--- src/rtl/alu_seq.sv ---
// alu_seq: sequential ALU with registered result and flags.
// Single-cycle operations complete on the acceptance edge. MUL uses
// iterative shift-add and DIV uses iterative restoring division; both take
// WIDTH enabled cycles. A valid/ready handshake lets the controller stall.
//
// Ports:
//   i_clk, i_rst_n          clock (rising edge), async active-low reset
//   i_enable                clock enable; low pauses everything except o_valid clear
//   i_valid / o_ready       request handshake, accepted when both high
//   i_mode                  operation select (0..19, 20..31 pass B)
//   i_operand1, i_operand2  operands A and B
//   i_cflags                incoming {Z,C,S,O}; only C is consumed
//   o_valid                 one-cycle pulse when a new result is presented
//   o_out, o_out_hi         result low half/quotient, high half/remainder
//   o_flags                 {Z,C,S,O} of the last result
module alu_seq #(
  parameter int WIDTH = 8
) (
  input  logic             i_clk,
  input  logic             i_rst_n,
  input  logic             i_enable,
  input  logic             i_valid,
  output logic             o_ready,
  input  logic [4:0]       i_mode,
  input  logic [WIDTH-1:0] i_operand1,
  input  logic [WIDTH-1:0] i_operand2,
  input  logic [3:0]       i_cflags,
  output logic             o_valid,
  output logic [WIDTH-1:0] o_out,
  output logic [WIDTH-1:0] o_out_hi,
  output logic [3:0]       o_flags
);

  localparam int SW = $clog2(WIDTH);
  localparam int CW = $clog2(WIDTH) + 1;
  localparam logic [WIDTH-1:0] ONE = WIDTH'(1);

  typedef enum logic {IDLE, BUSY} state_e;

  state_e           state_q, state_d;
  logic [CW-1:0]    cnt_q, cnt_d;
  logic             isDiv_q, isDiv_d;
  logic [WIDTH-1:0] opB_q, opB_d;
  logic [WIDTH-1:0] hi_q, hi_d;
  logic [WIDTH-1:0] lo_q, lo_d;
  logic [WIDTH-1:0] out_q, out_d;
  logic [WIDTH-1:0] outHi_q, outHi_d;
  logic [3:0]       flags_q, flags_d;
  logic             valid_q, valid_d;

  logic [WIDTH-1:0] a, b;
  logic [SW-1:0]    n;
  logic [SW:0]      nInv;
  logic             unusedCflags;

  assign a            = i_operand1;
  assign b            = i_operand2;
  assign n            = a[SW-1:0];
  assign nInv         = (SW+1)'(WIDTH) - {1'b0, n};
  assign unusedCflags = ^{i_cflags[3], i_cflags[1:0]};

  // Shift/rotate datapaths. The extra bit on each shifter catches the last
  // bit shifted out, which naturally reads 0 when the amount is zero.
  logic [WIDTH-1:0]        rotl, rotr;
  logic [WIDTH:0]          shlWide, shrWide;
  logic signed [WIDTH:0]   sarWide;

  assign rotl    = (b << n) | (b >> nInv);
  assign rotr    = (b >> n) | (b << nInv);
  assign shlWide = {1'b0, b} << n;
  assign shrWide = {b, 1'b0} >> n;
  assign sarWide = $signed({b, 1'b0}) >>> n;

  // One shared adder serves every add and subtract mode. Subtraction is
  // x + ~y + cin, so carry-out directly means "no borrow".
  logic [WIDTH-1:0] addX, addY;
  logic             addCin;
  logic [WIDTH:0]   addSum;
  logic             addOvf;

  always_comb begin
    addX   = a;
    addY   = b;
    addCin = 1'b0;
    case (i_mode)
      5'd1:  begin addY = ~b;                addCin = 1'b1;        end
      5'd7:  begin addX = b;  addY = ~a;     addCin = 1'b1;        end
      5'd8:  begin addX = b;  addY = '0;     addCin = 1'b1;        end
      5'd9:  begin addX = b;  addY = ~ONE;   addCin = 1'b1;        end
      5'd15: begin addX = '0; addY = ~b;     addCin = 1'b1;        end
      5'd16: begin                           addCin = i_cflags[2]; end
      5'd17: begin addY = ~b;                addCin = i_cflags[2]; end
      default: ;
    endcase
    addSum = {1'b0, addX} + {1'b0, addY} + {{WIDTH{1'b0}}, addCin};
    addOvf = (addX[WIDTH-1] == addY[WIDTH-1]) && (addSum[WIDTH-1] != addX[WIDTH-1]);
  end

  logic [WIDTH-1:0] aluRes;
  logic             aluC, aluO;

  always_comb begin
    aluRes = b;
    aluC   = 1'b0;
    aluO   = 1'b0;
    case (i_mode)
      5'd0, 5'd1, 5'd7, 5'd8, 5'd9, 5'd15, 5'd16, 5'd17: begin
        aluRes = addSum[WIDTH-1:0];
        aluC   = addSum[WIDTH];
        aluO   = addOvf;
      end
      5'd2:  aluRes = a;
      5'd4:  aluRes = a & b;
      5'd5:  aluRes = a | b;
      5'd6:  aluRes = a ^ b;
      // After a rotate the final bit carried out lands at the wrap-in end.
      5'd10: begin aluRes = rotl; aluC = (n != '0) && rotl[0];       end
      5'd11: begin aluRes = rotr; aluC = (n != '0) && rotr[WIDTH-1]; end
      5'd12: begin aluRes = shlWide[WIDTH-1:0]; aluC = shlWide[WIDTH]; end
      5'd13: begin aluRes = shrWide[WIDTH:1];   aluC = shrWide[0];     end
      5'd14: begin aluRes = sarWide[WIDTH:1];   aluC = sarWide[0];     end
      default: aluRes = b;
    endcase
  end

  // One iteration step. MUL keeps {hi,lo} as partial product / multiplier.
  // DIV keeps hi as partial remainder and shifts quotient bits into lo; a
  // zero divisor always "fits", yielding all-ones quotient and remainder A.
  logic [WIDTH:0]   mulSum, divShift;
  logic [WIDTH-1:0] divSub;
  logic             divGe;
  logic [WIDTH-1:0] stepHi, stepLo;

  assign mulSum   = {1'b0, hi_q} + {1'b0, opB_q};
  assign divShift = {hi_q, lo_q[WIDTH-1]};
  assign divGe    = divShift >= {1'b0, opB_q};
  assign divSub   = divShift[WIDTH-1:0] - opB_q;

  always_comb begin
    stepHi = hi_q;
    stepLo = lo_q;
    if (isDiv_q) begin
      stepHi = divGe ? divSub : divShift[WIDTH-1:0];
      stepLo = {lo_q[WIDTH-2:0], divGe};
    end else if (lo_q[0]) begin
      {stepHi, stepLo} = {mulSum, lo_q[WIDTH-1:1]};
    end else begin
      {stepHi, stepLo} = {1'b0, hi_q, lo_q[WIDTH-1:1]};
    end
  end

  // Control: accept in IDLE, iterate in BUSY. o_valid is never held over,
  // so its next value defaults to 0 regardless of the enable.
  always_comb begin
    state_d = state_q;
    cnt_d   = cnt_q;
    isDiv_d = isDiv_q;
    opB_d   = opB_q;
    hi_d    = hi_q;
    lo_d    = lo_q;
    out_d   = out_q;
    outHi_d = outHi_q;
    flags_d = flags_q;
    valid_d = 1'b0;
    case (state_q)
      IDLE: begin
        if (i_enable && i_valid) begin
          if (i_mode == 5'd18 || i_mode == 5'd19) begin
            hi_d    = '0;
            lo_d    = a;
            opB_d   = b;
            isDiv_d = (i_mode == 5'd19);
            cnt_d   = CW'(WIDTH);
            state_d = BUSY;
          end else begin
            out_d   = aluRes;
            outHi_d = '0;
            flags_d = {aluRes == '0, aluC, aluRes[WIDTH-1], aluO};
            valid_d = 1'b1;
          end
        end
      end
      BUSY: begin
        if (i_enable) begin
          hi_d  = stepHi;
          lo_d  = stepLo;
          cnt_d = cnt_q - CW'(1);
          if (cnt_q == CW'(1)) begin
            state_d = IDLE;
            cnt_d   = '0;
            valid_d = 1'b1;
            out_d   = stepLo;
            outHi_d = stepHi;
            if (isDiv_q)
              flags_d = {stepLo == '0, 1'b0, stepLo[WIDTH-1], opB_q == '0};
            else
              flags_d = {{stepHi, stepLo} == '0, 1'b0, stepLo[WIDTH-1], stepHi != '0};
          end
        end
      end
      default: state_d = IDLE;
    endcase
  end

  // State and output registers; reset aborts any operation in flight.
  always_ff @(posedge i_clk or negedge i_rst_n) begin
    if (!i_rst_n) begin
      state_q <= IDLE;
      cnt_q   <= '0;
      isDiv_q <= 1'b0;
      opB_q   <= '0;
      hi_q    <= '0;
      lo_q    <= '0;
      out_q   <= '0;
      outHi_q <= '0;
      flags_q <= '0;
      valid_q <= 1'b0;
    end else begin
      state_q <= state_d;
      cnt_q   <= cnt_d;
      isDiv_q <= isDiv_d;
      opB_q   <= opB_d;
      hi_q    <= hi_d;
      lo_q    <= lo_d;
      out_q   <= out_d;
      outHi_q <= outHi_d;
      flags_q <= flags_d;
      valid_q <= valid_d;
    end
  end

  assign o_ready  = (state_q == IDLE) && i_enable;
  assign o_valid  = valid_q;
  assign o_out    = out_q;
  assign o_out_hi = outHi_q;
  assign o_flags  = flags_q;

endmodule

--- config.mk ---
export PLATFORM = asap7
export DESIGN_NAME = alu_seq
export DESIGN_NICKNAME = d
export VERILOG_FILES = /design/src/rtl/alu_seq.sv
export SDC_FILE = /design/constraint.sdc
export NUM_CORES = 1
export LEC_CHECK = 0
export ABC_AREA = 1
export ABC_CLOCK_PERIOD_IN_PS = 1160
export BUFFER_PORTS_ARGS = -buffer_cell BUFx3_ASAP7_75t_R
export CAP_MARGIN = 20
export CORE_ASPECT_RATIO = 0.5
export CORE_MARGIN = 1.2
export CORE_UTILIZATION = 65
export CORNER = TC
export CTS_CLUSTER_SIZE = 24
export DETAILED_ROUTE_END_ITERATION = 8
export PLACE_DENSITY = 0.88
export RECOVER_POWER = 25
export SLEW_MARGIN = 20
export SYNTH_ARGS = -nofsm -noshare
export SYNTH_HDL_FRONTEND = slang
export SYNTH_SLANG_ARGS = --single-unit
--- constraint.sdc ---
# times in ps, capacitances in fF
create_clock -name i_clk -period 1160 [get_ports i_clk]
set_clock_uncertainty 5 [all_clocks]
set_input_delay 174 -clock i_clk [delete_from_list [all_inputs] [get_ports i_clk]]
set_output_delay 174 -clock i_clk [all_outputs]
set_load 1 [all_outputs]
======== Word level (Yosys, flattened, before mapping) ========
Index checks and enable logic that the tools add are counted.
storage, ports and cells
  output and inout port bits .............. 22
  register bits ........................... 51
  word-level logic and storage cells ...... 129
  input bits .............................. 29
cells by class
  eq/ne operators ......................... 26
  add/sub/neg operators ................... 6
  bitwise logic cells ..................... 8
  reduce and logical (&&, ||, !) cells .... 21
  $lt $le $gt $ge ......................... 1
  multiplexer cells ....................... 50
  shift operators ......................... 7
operators with widths
  operator              number
  $mux W8               19
  $pmux W8 S10          1
  $pmux W8 S2           5
  $eq A5 B4 Y1 const B  8
  $mux W4               9
  $pmux W8 S4           1
  $logic_not A8 Y1      3
  $or A8 B8 Y8          3
  $eq A5 B3 Y1 const B  4
  $eq A5 B5 Y1 const B  4
  $add A8 B8 Y9         2
  $logic_not A16 Y1     1
  $not A8 Y8            2
  $pmux W4 S2           2
  $add A9 B1 Y9         1
  $ge A9 B8 Y1          1
  $mux W1               9
  $shl A8 B3 Y9         1
  $shr A9 B3 Y9         1
  $sshr A9 B3 Y9        1
  $and A8 B8 Y8         1
  $ne A2 B2 Y1 const B  4
  $reduce_bool A8 Y1    1
  $reduce_or A8 Y1      1
  26 further kinds      34

======== Longest topological paths before layout ========
Gate-level depths: netlist of the first run.
  depth after elaboration ................. 11
  mapped depth ............................ 21

======== Worst setup path after synthesis of the first run ========
OpenSTA, ideal clock, no wires.
  path kind ............................... input-to-reg
  from .................................... in i_mode[0]
  to ...................................... reg flags_q[3] (netlist: o_flags[3])
  cell stages on the path ................. 20
  path slack .............................. 548.1 ps
  arrival time ............................ 598.4 ps
  path through ............................ BUFx6f -> INVx2 -> NOR2x1 -> NAND2x1 -> OAI21x1 -> BUFx6f -> AND2x2 -> AO221x1 -> FAx1 -> INVx1 -> FAx1 -> OA21x2 -> NAND3x1 -> NOR2x1 -> NAND2x1 -> AOI21x1 -> OAI21x1 -> NOR2x1 -> NAND3x1 -> AOI21x1
on the way
  longest elaborated chain between the ends .. 10
  elaborated cells on any way between the ends .. 37
  classes of those cells .................. 2 x add/sub; 19 x eq/ne; 7 x mux; 9 x reduce/logical
ends and longest elaborated chain
  item                                        RTL line  source
  start, declared                             24        input logic [4:0] i_mode,
  $eq A5 B1 Y1 (tied with other cells)        85, 106
  $reduce_or A3 Y1 (no line)                  -
  $pmux W8 S4 or $pmux W8 S2 (tied branches)  85        case (i_mode)
  $add A8 B8 Y9                               95        addSum = {1'b0, addX} + {1'b0, addY} + {{WIDTH{1'b0}}, addCin};
  $add A9 B1 Y9                               95
  $pmux W8 S10                                106       case (i_mode)
  $logic_not A8 Y1                            178       flags_d = {aluRes == '0, aluC, aluRes[WIDTH-1], aluO};
  $mux W4                                     168       if (i_mode == 5'd18 || i_mode == 5'd19) begin
  $mux W4                                     167       if (i_enable && i_valid) begin
  $pmux W4 S2                                 165       case (state_q)
  end signal, assigned                        227       flags_q <= flags_d;
  end, declared                               48        logic [3:0] flags_q, flags_d;
Several ways; a longest one is shown, not always the timed one. The select of a mux whose other input is x is not followed.
A chain may end at the register's enable or synchronous reset.

======== Worst setup path after layout of the first run ========
  from .................................... in i_mode[2]
  to ...................................... reg flags_q[3] (netlist: o_flags[3])
Same word-level chain as after synthesis.

==> flow_summary.yaml, run 1 <==
clock_tree:
  post-cts-setup-buffer-count: 0
  h-tree-depth: 2
  insertion_delay_ps: 59
  clockRootBuffer: "BUFx4"
  clkSinkCount: 50
  cts_resized: 0
  cts_buffer_depth: 2
  tritoncts: "done"
  cts_hold_buf: 0
  clk_pin_slew_ps: 30
  cts_buffers: 5
global_route:
  gr-total-overflow: 0
  grt_pass1_vias: 7144
  grt_max_degree: 51
  grt_pass1_wl_um: 3520
  track_usage_pct: 12.3
timing:
  setup_viol: 0
  hold_viol_final: 0
  holdWs_ps: 49.6
  slew_violations: 0
  period_share_pct: 60.2
  slew_headroom_pct: 30.1
  worst_slack_ps: 462
  tightest_slew_ps: 224
  fin_tns_setup_ps: 0
  min_period_ps: 698
  fmax_ghz: 1.43
  rsz0062_at_grt: "false"
synth:
  yosysTopAreaCellShare_pct: 19.5
  ys_seq_elements: 50
  synth_common_cells: "INVx1, NOR2x1, NAND2x1"
  synthFlopType: "DFFASRHQNx1"
  syn_area_um2: 97.0
  synthMostInstantiatedCell: "INVx1"
  synth_top_cell_by_area: "DFFASRHQNx1"
  ys_seq_area_share_pct: 19.5
  syn_avg_cell_area_um2: 0.109
  netlist_instances: 891
  synthDistinctLibCells: 40
  synth_area_leaders: "DFFASRHQNx1, NOR2x1, NAND2x1, AO21x1, OAI21x1"
  ys.warnings.count: 1
  synthArstFlopShare_pct: 100
power:
  p_sw_mw: 0.198
  p_int_mw: 0.211
  power_leakage_nw: 76.2
  irDropWorstVdd_v: 0.00144
  p_comb_share_pct: 67.1
  switching_share_pct: 48.4
  p_per_area_nw_per_um2: 3990
  seqPwrFrac_pct: 26.0
  total_power_mw: 0.409
  clockPowerShare_pct: 6.9
min_path:
  hp-start: "o_out[1]"
  hold_class: "reg -> reg"
status:
  outcome: "finished clean"
layout:
  final_layout_size_suffix_gt1_share_pct: 19.5
  final_core_util_pct: 71.1
  n_antenna_cell: 0
  area.sequential_um2: 19.0
  multi_input_area_um2: 68.4
  area_growth_pct: 5.79
  fin_nets: 994
  fillers: 809
  stdcell_count: 1017
  final_area_um2: 103
placement:
  dpl.hpwl_um: 1750
  place_congestion: 0.604
  place_inst: 1009
  portBuffers: 47
  dp_slack_ps: 405
  post_dp_cell_area_um2: 102
routing:
  vias_per_cell: 7.73
  ant_nets: 0
  vias: 7858
  wl_per_cell_um: 2.18
  firstDrtPassIters: 4
  dr.first_iter.drc_count: 221
  drc: 0
  wl_um: 2220
floorplan:
  dieArea_um2: 217
  die_y_um: 11.0
  die_w_um: 19.7
  row_count: 31
  coreArea_um2: 144
  io_pins: 51
  start_util_pct: 67.3
critical_path:
  cp-start-kind: "input port"
  path_cells: "BUFx3, INVx2, NOR2x2, INVx3, OAI21x1, NOR2x2, AO22x1, FAx1, INVx1, FAx1, OA21x2, NAND3x1, NOR2x1, NAND2x1, AOI21x1, OAI21x1, NOR2x1, NAND3x1, AOI21x1"
  crit_type: "in -> reg"
  cp.buffers_inverters: 4
  rr_startpoint: "lo_q[7]"
  critPathTopFamily: "compound AO/OA/AOI/OAI gates"
  slowest_stage: "OAI21x1"
  cp_max_fo: 18
  critPathLaunch: "i_mode[2]"
  cp_slowest_stage_delay_ps: 104
  cp.required_ps: 1207
  critPathArrivalTime_ps: 745
  end_kind: "flip-flop"
run:
  cap_violations: 0
==> placed cells by master, fill, tap and decap left out, drive strengths merged, types with 3 or more instances in the layout <==
cell type / count
TIEHI: 50
OA21: 39
AND4: 5
AO32: 5
DFFASRHQN: 50
FA: 11
OAI22: 4
AOI21: 53
NOR2: 132
NAND2: 116
OR3: 13
OR2: 5
BUF: 55
NAND3: 8
OR4: 3
XOR2: 9
AOI22: 8
MAJ: 3
AO22: 3
AO221: 7
AND3: 23
XNOR2: 8
AND2: 37
AO21: 96
OA211: 3
INV: 137
OAI21: 59
NOR3: 8
==> cell type report <==
class	instances	area share, %
multi-input combinational	663	66.7
sequential	50	18.5
inverter	135	5.98
timing repair buffer	49	4.16
tie	50	2.13
tap	62	1.76
clock buffer	6	0.668
clock inverter	2	0.142
==> metal layers <==
| metal | global-route usage, % | vias to the layer above | wire length [um] |
|---|---|---|---|
| M1 | - | 2949 | - |
| M2 | 27.9 | 4186 | 702 |
| M3 | 27.1 | 658 | 1150 |
| M4 | 2.32 | 65 | 311 |
| M5 | 1.95 | 0 | 49 |
| M6 | 0 | 0 | 0 |
| M7 | 0 | - | 0 |
==> path summary, 6_finish.rpt <==
kind	end	cells after the start	slack [ps]
max	o_flags[3]	19	462
min	o_out[1]	1	50
max reg2reg	o_flags[0]	19	578
min reg2reg	o_out[1]	1	50
max in group asynchronous	opB_q[7]	1	955
min in group asynchronous	o_out_hi[3]	1	148
==> kinds of logic (layout without fill, tap and decap cells) <==
family	Yosys count	in the layout	synth area share (%)
AO/OA/AOI/OAI	280	280	30.9
XOR/XNOR	17	17	2.81
adder cells (fa/ha/maj)	14	14	2.72
buffers and inverters	177	192	9.88
flip-flops	50	50	19.5
other	1	50	0.0451
AND/OR/NAND/NOR	352	352	34.1
==> sequential cells by signal (all words and copies together) (netlist names) <==
register / cells
cnt_q: 4
o_flags: 4
state_q: 1
o_out: 7
o_valid: 1
isDiv_q: 1
o_out_hi: 8
lo_q: 8
hi_q: 8
opB_q: 8
==> power groups by stage <==
stage | clock network (mW) | registers, mW | logic [mW]
after floorplan | 0 | 0.0992 | 0.241
after global placement | 0 | 0.107 | 0.267
after detailed placement | 0 | 0.107 | 0.272
after CTS | 0.0281 | 0.106 | 0.273
after global routing | 0.0294 | 0.108 | 0.287
final | 0.0282 | 0.106 | 0.275
Power figures use the tool's default switching activity.
==> run 2: changes to the inputs <==
--- a/config.mk
+++ b/config.mk
@@ -6,16 +6,16 @@
 export NUM_CORES = 1
 export LEC_CHECK = 0
 export ABC_AREA = 1
-export ABC_CLOCK_PERIOD_IN_PS = 1160
+export ABC_CLOCK_PERIOD_IN_PS = 570
 export BUFFER_PORTS_ARGS = -buffer_cell BUFx3_ASAP7_75t_R
 export CAP_MARGIN = 20
 export CORE_ASPECT_RATIO = 0.5
 export CORE_MARGIN = 1.2
-export CORE_UTILIZATION = 65
+export CORE_UTILIZATION = 56
 export CORNER = TC
 export CTS_CLUSTER_SIZE = 24
 export DETAILED_ROUTE_END_ITERATION = 8
-export PLACE_DENSITY = 0.88
+export PLACE_DENSITY = 0.81
 export RECOVER_POWER = 25
 export SLEW_MARGIN = 20
 export SYNTH_ARGS = -nofsm -noshare
==> constraint.sdc (replaced) <==
# times in ps, capacitances in fF
create_clock -name i_clk -period 570 [get_ports i_clk]
set_clock_uncertainty 5 [all_clocks]
set_input_delay 85.5 -clock i_clk [delete_from_list [all_inputs] [get_ports i_clk]]
set_output_delay 85.5 -clock i_clk [all_outputs]
set_load 1 [all_outputs]
==> flow_summary.yaml, run 2 (same netlist as run 1, synthesis figures left out) <==
status:
  outcome: "finished clean"
global_route:
  grt_pass1_wl_um: 3580
  grt_max_degree: 51
  track_usage_pct: 11.2
  gr-total-overflow: 0
  grt_pass1_vias: 7276
run:
  cap_violations: 0
routing:
  wl_um: 2260
  vias_per_cell: 7.72
  vias: 8035
  firstDrtPassIters: 4
  ant_nets: 0
  drc: 0
  wl_per_cell_um: 2.17
  dr.first_iter.drc_count: 231
min_path:
  hold_end: "opB_q[1]"
  hp-start: "i_operand2[1]"
  hold_class: "in -> reg"
  hold_depth: 2
timing:
  period_share_pct: 96.0
  hold_viol_final: 0
  setup_viol: 0
  tightest_slew_ps: 238
  slew_headroom_pct: 25.7
  fin_tns_setup_ps: 0
  slew_violations: 0
  min_period_ps: 547
  fmax_ghz: 1.83
  holdWs_ps: 47.3
  rsz0062_at_grt: "false"
critical_path:
  crit_type: "reg -> reg"
  rr_startpoint: "opB_q[1]"
  end_kind: "flip-flop"
  path_cells: "INVx1, FAx1, INVx1, MAJx2, MAJx2, FAx1, INVx1, FAx1, FAx1, AO21x1, INVx1, OA21x2, OAI21x1, AO21x1, OAI21x1, NOR3x1, AOI21x1, OAI21x1, AOI21x1"
  critPathArrivalTime_ps: 586
  rrSetupSlack_ps: 23
  slowest_stage: "DFFASRHQNx1"
  cp_max_fo: 4
  r2r-end: "o_flags[0]"
  cp.required_ps: 609
  reg2regPathDepth: 19
  cp_slowest_stage_delay_ps: 75
  cp-start-kind: "flip-flop"
floorplan:
  start_util_pct: 58.8
  die_y_um: 11.7
  die_w_um: 21.0
  dieArea_um2: 246
  io_pins: 51
  row_count: 33
  coreArea_um2: 165
clock_tree:
  cts_buffer_depth: 2
  insertion_delay_ps: 60
  tritoncts: "done"
  clockRootBuffer: "BUFx4"
  clk_pin_slew_ps: 27
  cts_buffers: 5
  clkSinkCount: 50
  cts_hold_buf: 0
  h-tree-depth: 2
power:
  power_leakage_nw: 79.5
  irDropWorstVdd_v: 0.00303
  p_per_area_nw_per_um2: 8140
  total_power_mw: 0.852
layout:
  layout_commonest_cell: "INVx1"
  final_cell_mix: "INVx1, NOR2x1, NAND2x1, AO21x1, BUFx3"
  n_antenna_cell: 0
  final_area_um2: 105
  stdcell_count: 1041
  area_growth_pct: 7.86
  fin_nets: 1014
  final_layout_size_suffix_gt1_share_pct: 21.1
placement:
  dpl.hpwl_um: 1810
  place_inst: 1032
  place_congestion: 0.614
  post_dp_cell_area_um2: 104
  portBuffers: 47
## run 2: cell count changes in the layout (fill, tap and decap cells not counted), sizes merged
cell  delta
BUF     +21
INV      -1
## run 2: how the worst max path moves through the flow
stage	start	end	slack (ps)	cells past startpoint
6_report	opB_q[1]	o_flags[0]	23	19
5_1_grt	opB_q[1]	o_flags[0]	5	19
4_1_cts	opB_q[1]	o_flags[0]	20	19
3_5_place_dp	i_mode[2]	o_flags[3]	17	19
3_3_place_gp	i_mode[2]	o_flags[3]	26	19
2_1_floorplan	i_mode[0]	o_flags[3]	47	20
## run 2: power by group
group	switching [mW]	internal, mW	leakage [nW]
Combinational	0.322	0.255	69.9
Clock	0.0350	0.0300	1.24
Sequential	0.0489	0.161	8.34
## run 2: metrics by stage
stage / setup slack [ps] / util [%]
2_1_floorplan: 46.6 / -
3_3_place_gp: 26.2 / 62.7
3_5_place_dp: 17.2 / 62.7
4_1_cts: 19.7 / 63.3
5_1_grt: 5.03 / 63.4
6_report: 23.0 / 63.4
## run 2: final cells by class
cell class | instances | area [um^2]
Clock buffer | 7 | 0.889
Inverter | 135 | 6.14
Timing Repair Buffer | 69 | 6.02
Sequential cell | 50 | 19.0
Multi-Input combinational cell | 663 | 68.4
Tie cell | 50 | 2.19
Clock inverter | 1 | 0.0875
Fill cell | 932 | 60.4
Tap cell | 66 | 1.92
## run 2: metal layers
layer  global-route usage (%)  vias up  wire length, um
M7                          0        -                0
M6                          0        0                0
M5                       2.31        0               74
M4                       1.76       71              310
M3                       23.7      641             1120
M2                       26.1     4334              758
M1                          -     2989                -
## run 2: repair_timing
| action | in CTS | in global routing |
|---|---|---|
| gates resized for setup | 0 | 0 |
| setup buffers | 0 | 1 |
| endpoints found under the setup margin | 0 | 1 |
## run 2: critical path, delay by kind of cell (launching register included)
kind	cells	cell delay, ps
fa+ha+maj	6	195
compound gates	8	152
buf+inv	4	76
flops	1	75
simple gates	1	26
==> run 3: changes to the inputs <==
--- a/config.mk
+++ b/config.mk
@@ -9,7 +9,6 @@
 export ABC_CLOCK_PERIOD_IN_PS = 570
 export BUFFER_PORTS_ARGS = -buffer_cell BUFx3_ASAP7_75t_R
 export CAP_MARGIN = 20
-export CORE_ASPECT_RATIO = 0.5
 export CORE_MARGIN = 1.2
 export CORE_UTILIZATION = 56
 export CORNER = TC
==> flow_summary.yaml, run 3 (same netlist as run 1, synthesis figures left out) <==
power:
  irDropWorstVdd_v: 0.00308
  power_leakage_nw: 79.2
  total_power_mw: 0.840
  p_comb_share_pct: 68.0
  seqPwrFrac_pct: 24.7
  p_int_mw: 0.439
  clockPowerShare_pct: 7.3
  p_per_area_nw_per_um2: 7980
  p_sw_mw: 0.401
  switching_share_pct: 47.7
critical_path:
  cp.buffers_inverters: 4
  crit_type: "reg -> reg"
  critPathArrivalTime_ps: 581
  cp-start-kind: "flip-flop"
  slowest_stage: "DFFASRHQNx1"
  critPathTopFamily: "adder cells"
  cp_slowest_stage_delay_ps: 63
  cp.required_ps: 620
  path_cells: "INVx1, FAx1, INVx1, MAJx2, MAJx2, FAx1, INVx1, FAx1, FAx1, AO21x1, INVx1, OA21x2, OAI21x1, AO21x1, OAI21x1, NOR2x1, NAND2x1, OAI21x1, AOI21x1, AOI21x1"
  cp_max_fo: 3
  end_kind: "flip-flop"
routing:
  firstDrtPassIters: 4
  drc: 0
  wl_um: 2160
  m4_length_um: 290
  vias_per_cell: 7.27
  vias: 7783
  dr.first_iter.drc_count: 198
  ant_nets: 0
  wl_per_cell_um: 2.01
  dr_wl_m3_um: 1100
  drt-m2-wl_um: 723
layout:
  stdcell_count: 1070
  n_antenna_cell: 0
  final_core_util_pct: 62.2
  layout_commonest_cell: "INVx1"
  fin_nets: 1013
  final_cell_mix: "INVx1, NOR2x1, NAND2x1, AO21x1, BUFx3"
  fillers: 994
  final_area_um2: 105
  final_layout_size_suffix_gt1_share_pct: 21.0
  area_growth_pct: 8.60
placement:
  dp_slack_ps: 30.6
  post_dp_cell_area_um2: 104
  portBuffers: 47
  dpl.hpwl_um: 1760
  place_inst: 1062
  place_congestion: 0.638
global_route:
  grt_pass1_vias: 7008
  grt_pass1_wl_um: 3460
  grt_max_degree: 51
  track_usage_pct: 10.9
  gr-total-overflow: 0
run:
  cap_violations: 0
clock_tree:
  h-tree-depth: 2
  cts_buffers: 5
  clk_pin_slew_ps: 29
  post-cts-setup-buffer-count: 0
  cts_buffer_depth: 2
  tritoncts: "done"
  insertion_delay_ps: 60
  clockRootBuffer: "BUFx4"
  clkSinkCount: 50
  cts_resized: 0
  cts_hold_buf: 0
timing:
  period_share_pct: 93.2
  setup_viol: 0
  min_period_ps: 531
  holdWs_ps: 45.0
  hold_viol_final: 0
  rsz0062_at_grt: "false"
  tightest_slew_ps: 233
  slew_headroom_pct: 27.2
  slew_violations: 0
  worst_slack_ps: 38.7
  fin_tns_setup_ps: 0
  fmax_ghz: 1.88
floorplan:
  coreArea_um2: 169
  io_pins: 51
  row_count: 48
  start_util_pct: 57.3
  dieArea_um2: 242
  die_y_um: 15.6
  die_w_um: 15.6
min_path:
  hold_class: "in -> reg"
status:
  outcome: "finished clean"
[run 3: power groups by stage]
stage | combinational (mW) | clock [mW] | sequential, mW
finish | 0.571 | 0.0614 | 0.208
global route | 0.599 | 0.0643 | 0.211
CTS | 0.571 | 0.0616 | 0.207
detailed placement | 0.570 | 0 | 0.211
global placement | 0.563 | 0 | 0.210
floorplan | 0.490 | 0 | 0.202
[run 3: worst paths after layout]
check | start | endpoint | slack (ps) | cells past startpoint
setup reg to reg | opB_q[1] | o_flags[3] | 39 | 20
setup / recovery | opB_q[1] | o_flags[3] | 39 | 20
min in group asynchronous | i_rst_n | cnt_q[2] | 53 | 1
hold reg to reg | o_out[3] | o_out[3] | 51 | 1
max in group asynchronous | i_rst_n | o_flags[3] | 448 | 1
hold / removal | i_operand2[1] | opB_q[1] | 45 | 2
[run 3: routing by layer]
layer / track usage, % / share of wire, %
M4: 1.79 / 13
M3: 23.5 / 51
M7: 0 / 0
M6: 0 / 0
M2: 25.5 / 34
M5: 1.71 / 1.8
[run 3: final cells by class]
type                    count  area (um^2)  share of cell area, %
well taps                  96         2.80                   2.66
multi-input cells         663         68.4                   64.9
repair buffers             68         5.93                   5.63
inverters                 135         6.14                   5.83
clock buffers               6        0.714                  0.678
clock inverters             2        0.190                  0.180
tie cells                  50         2.19                   2.08
flip-flops and latches     50         19.0                   18.0
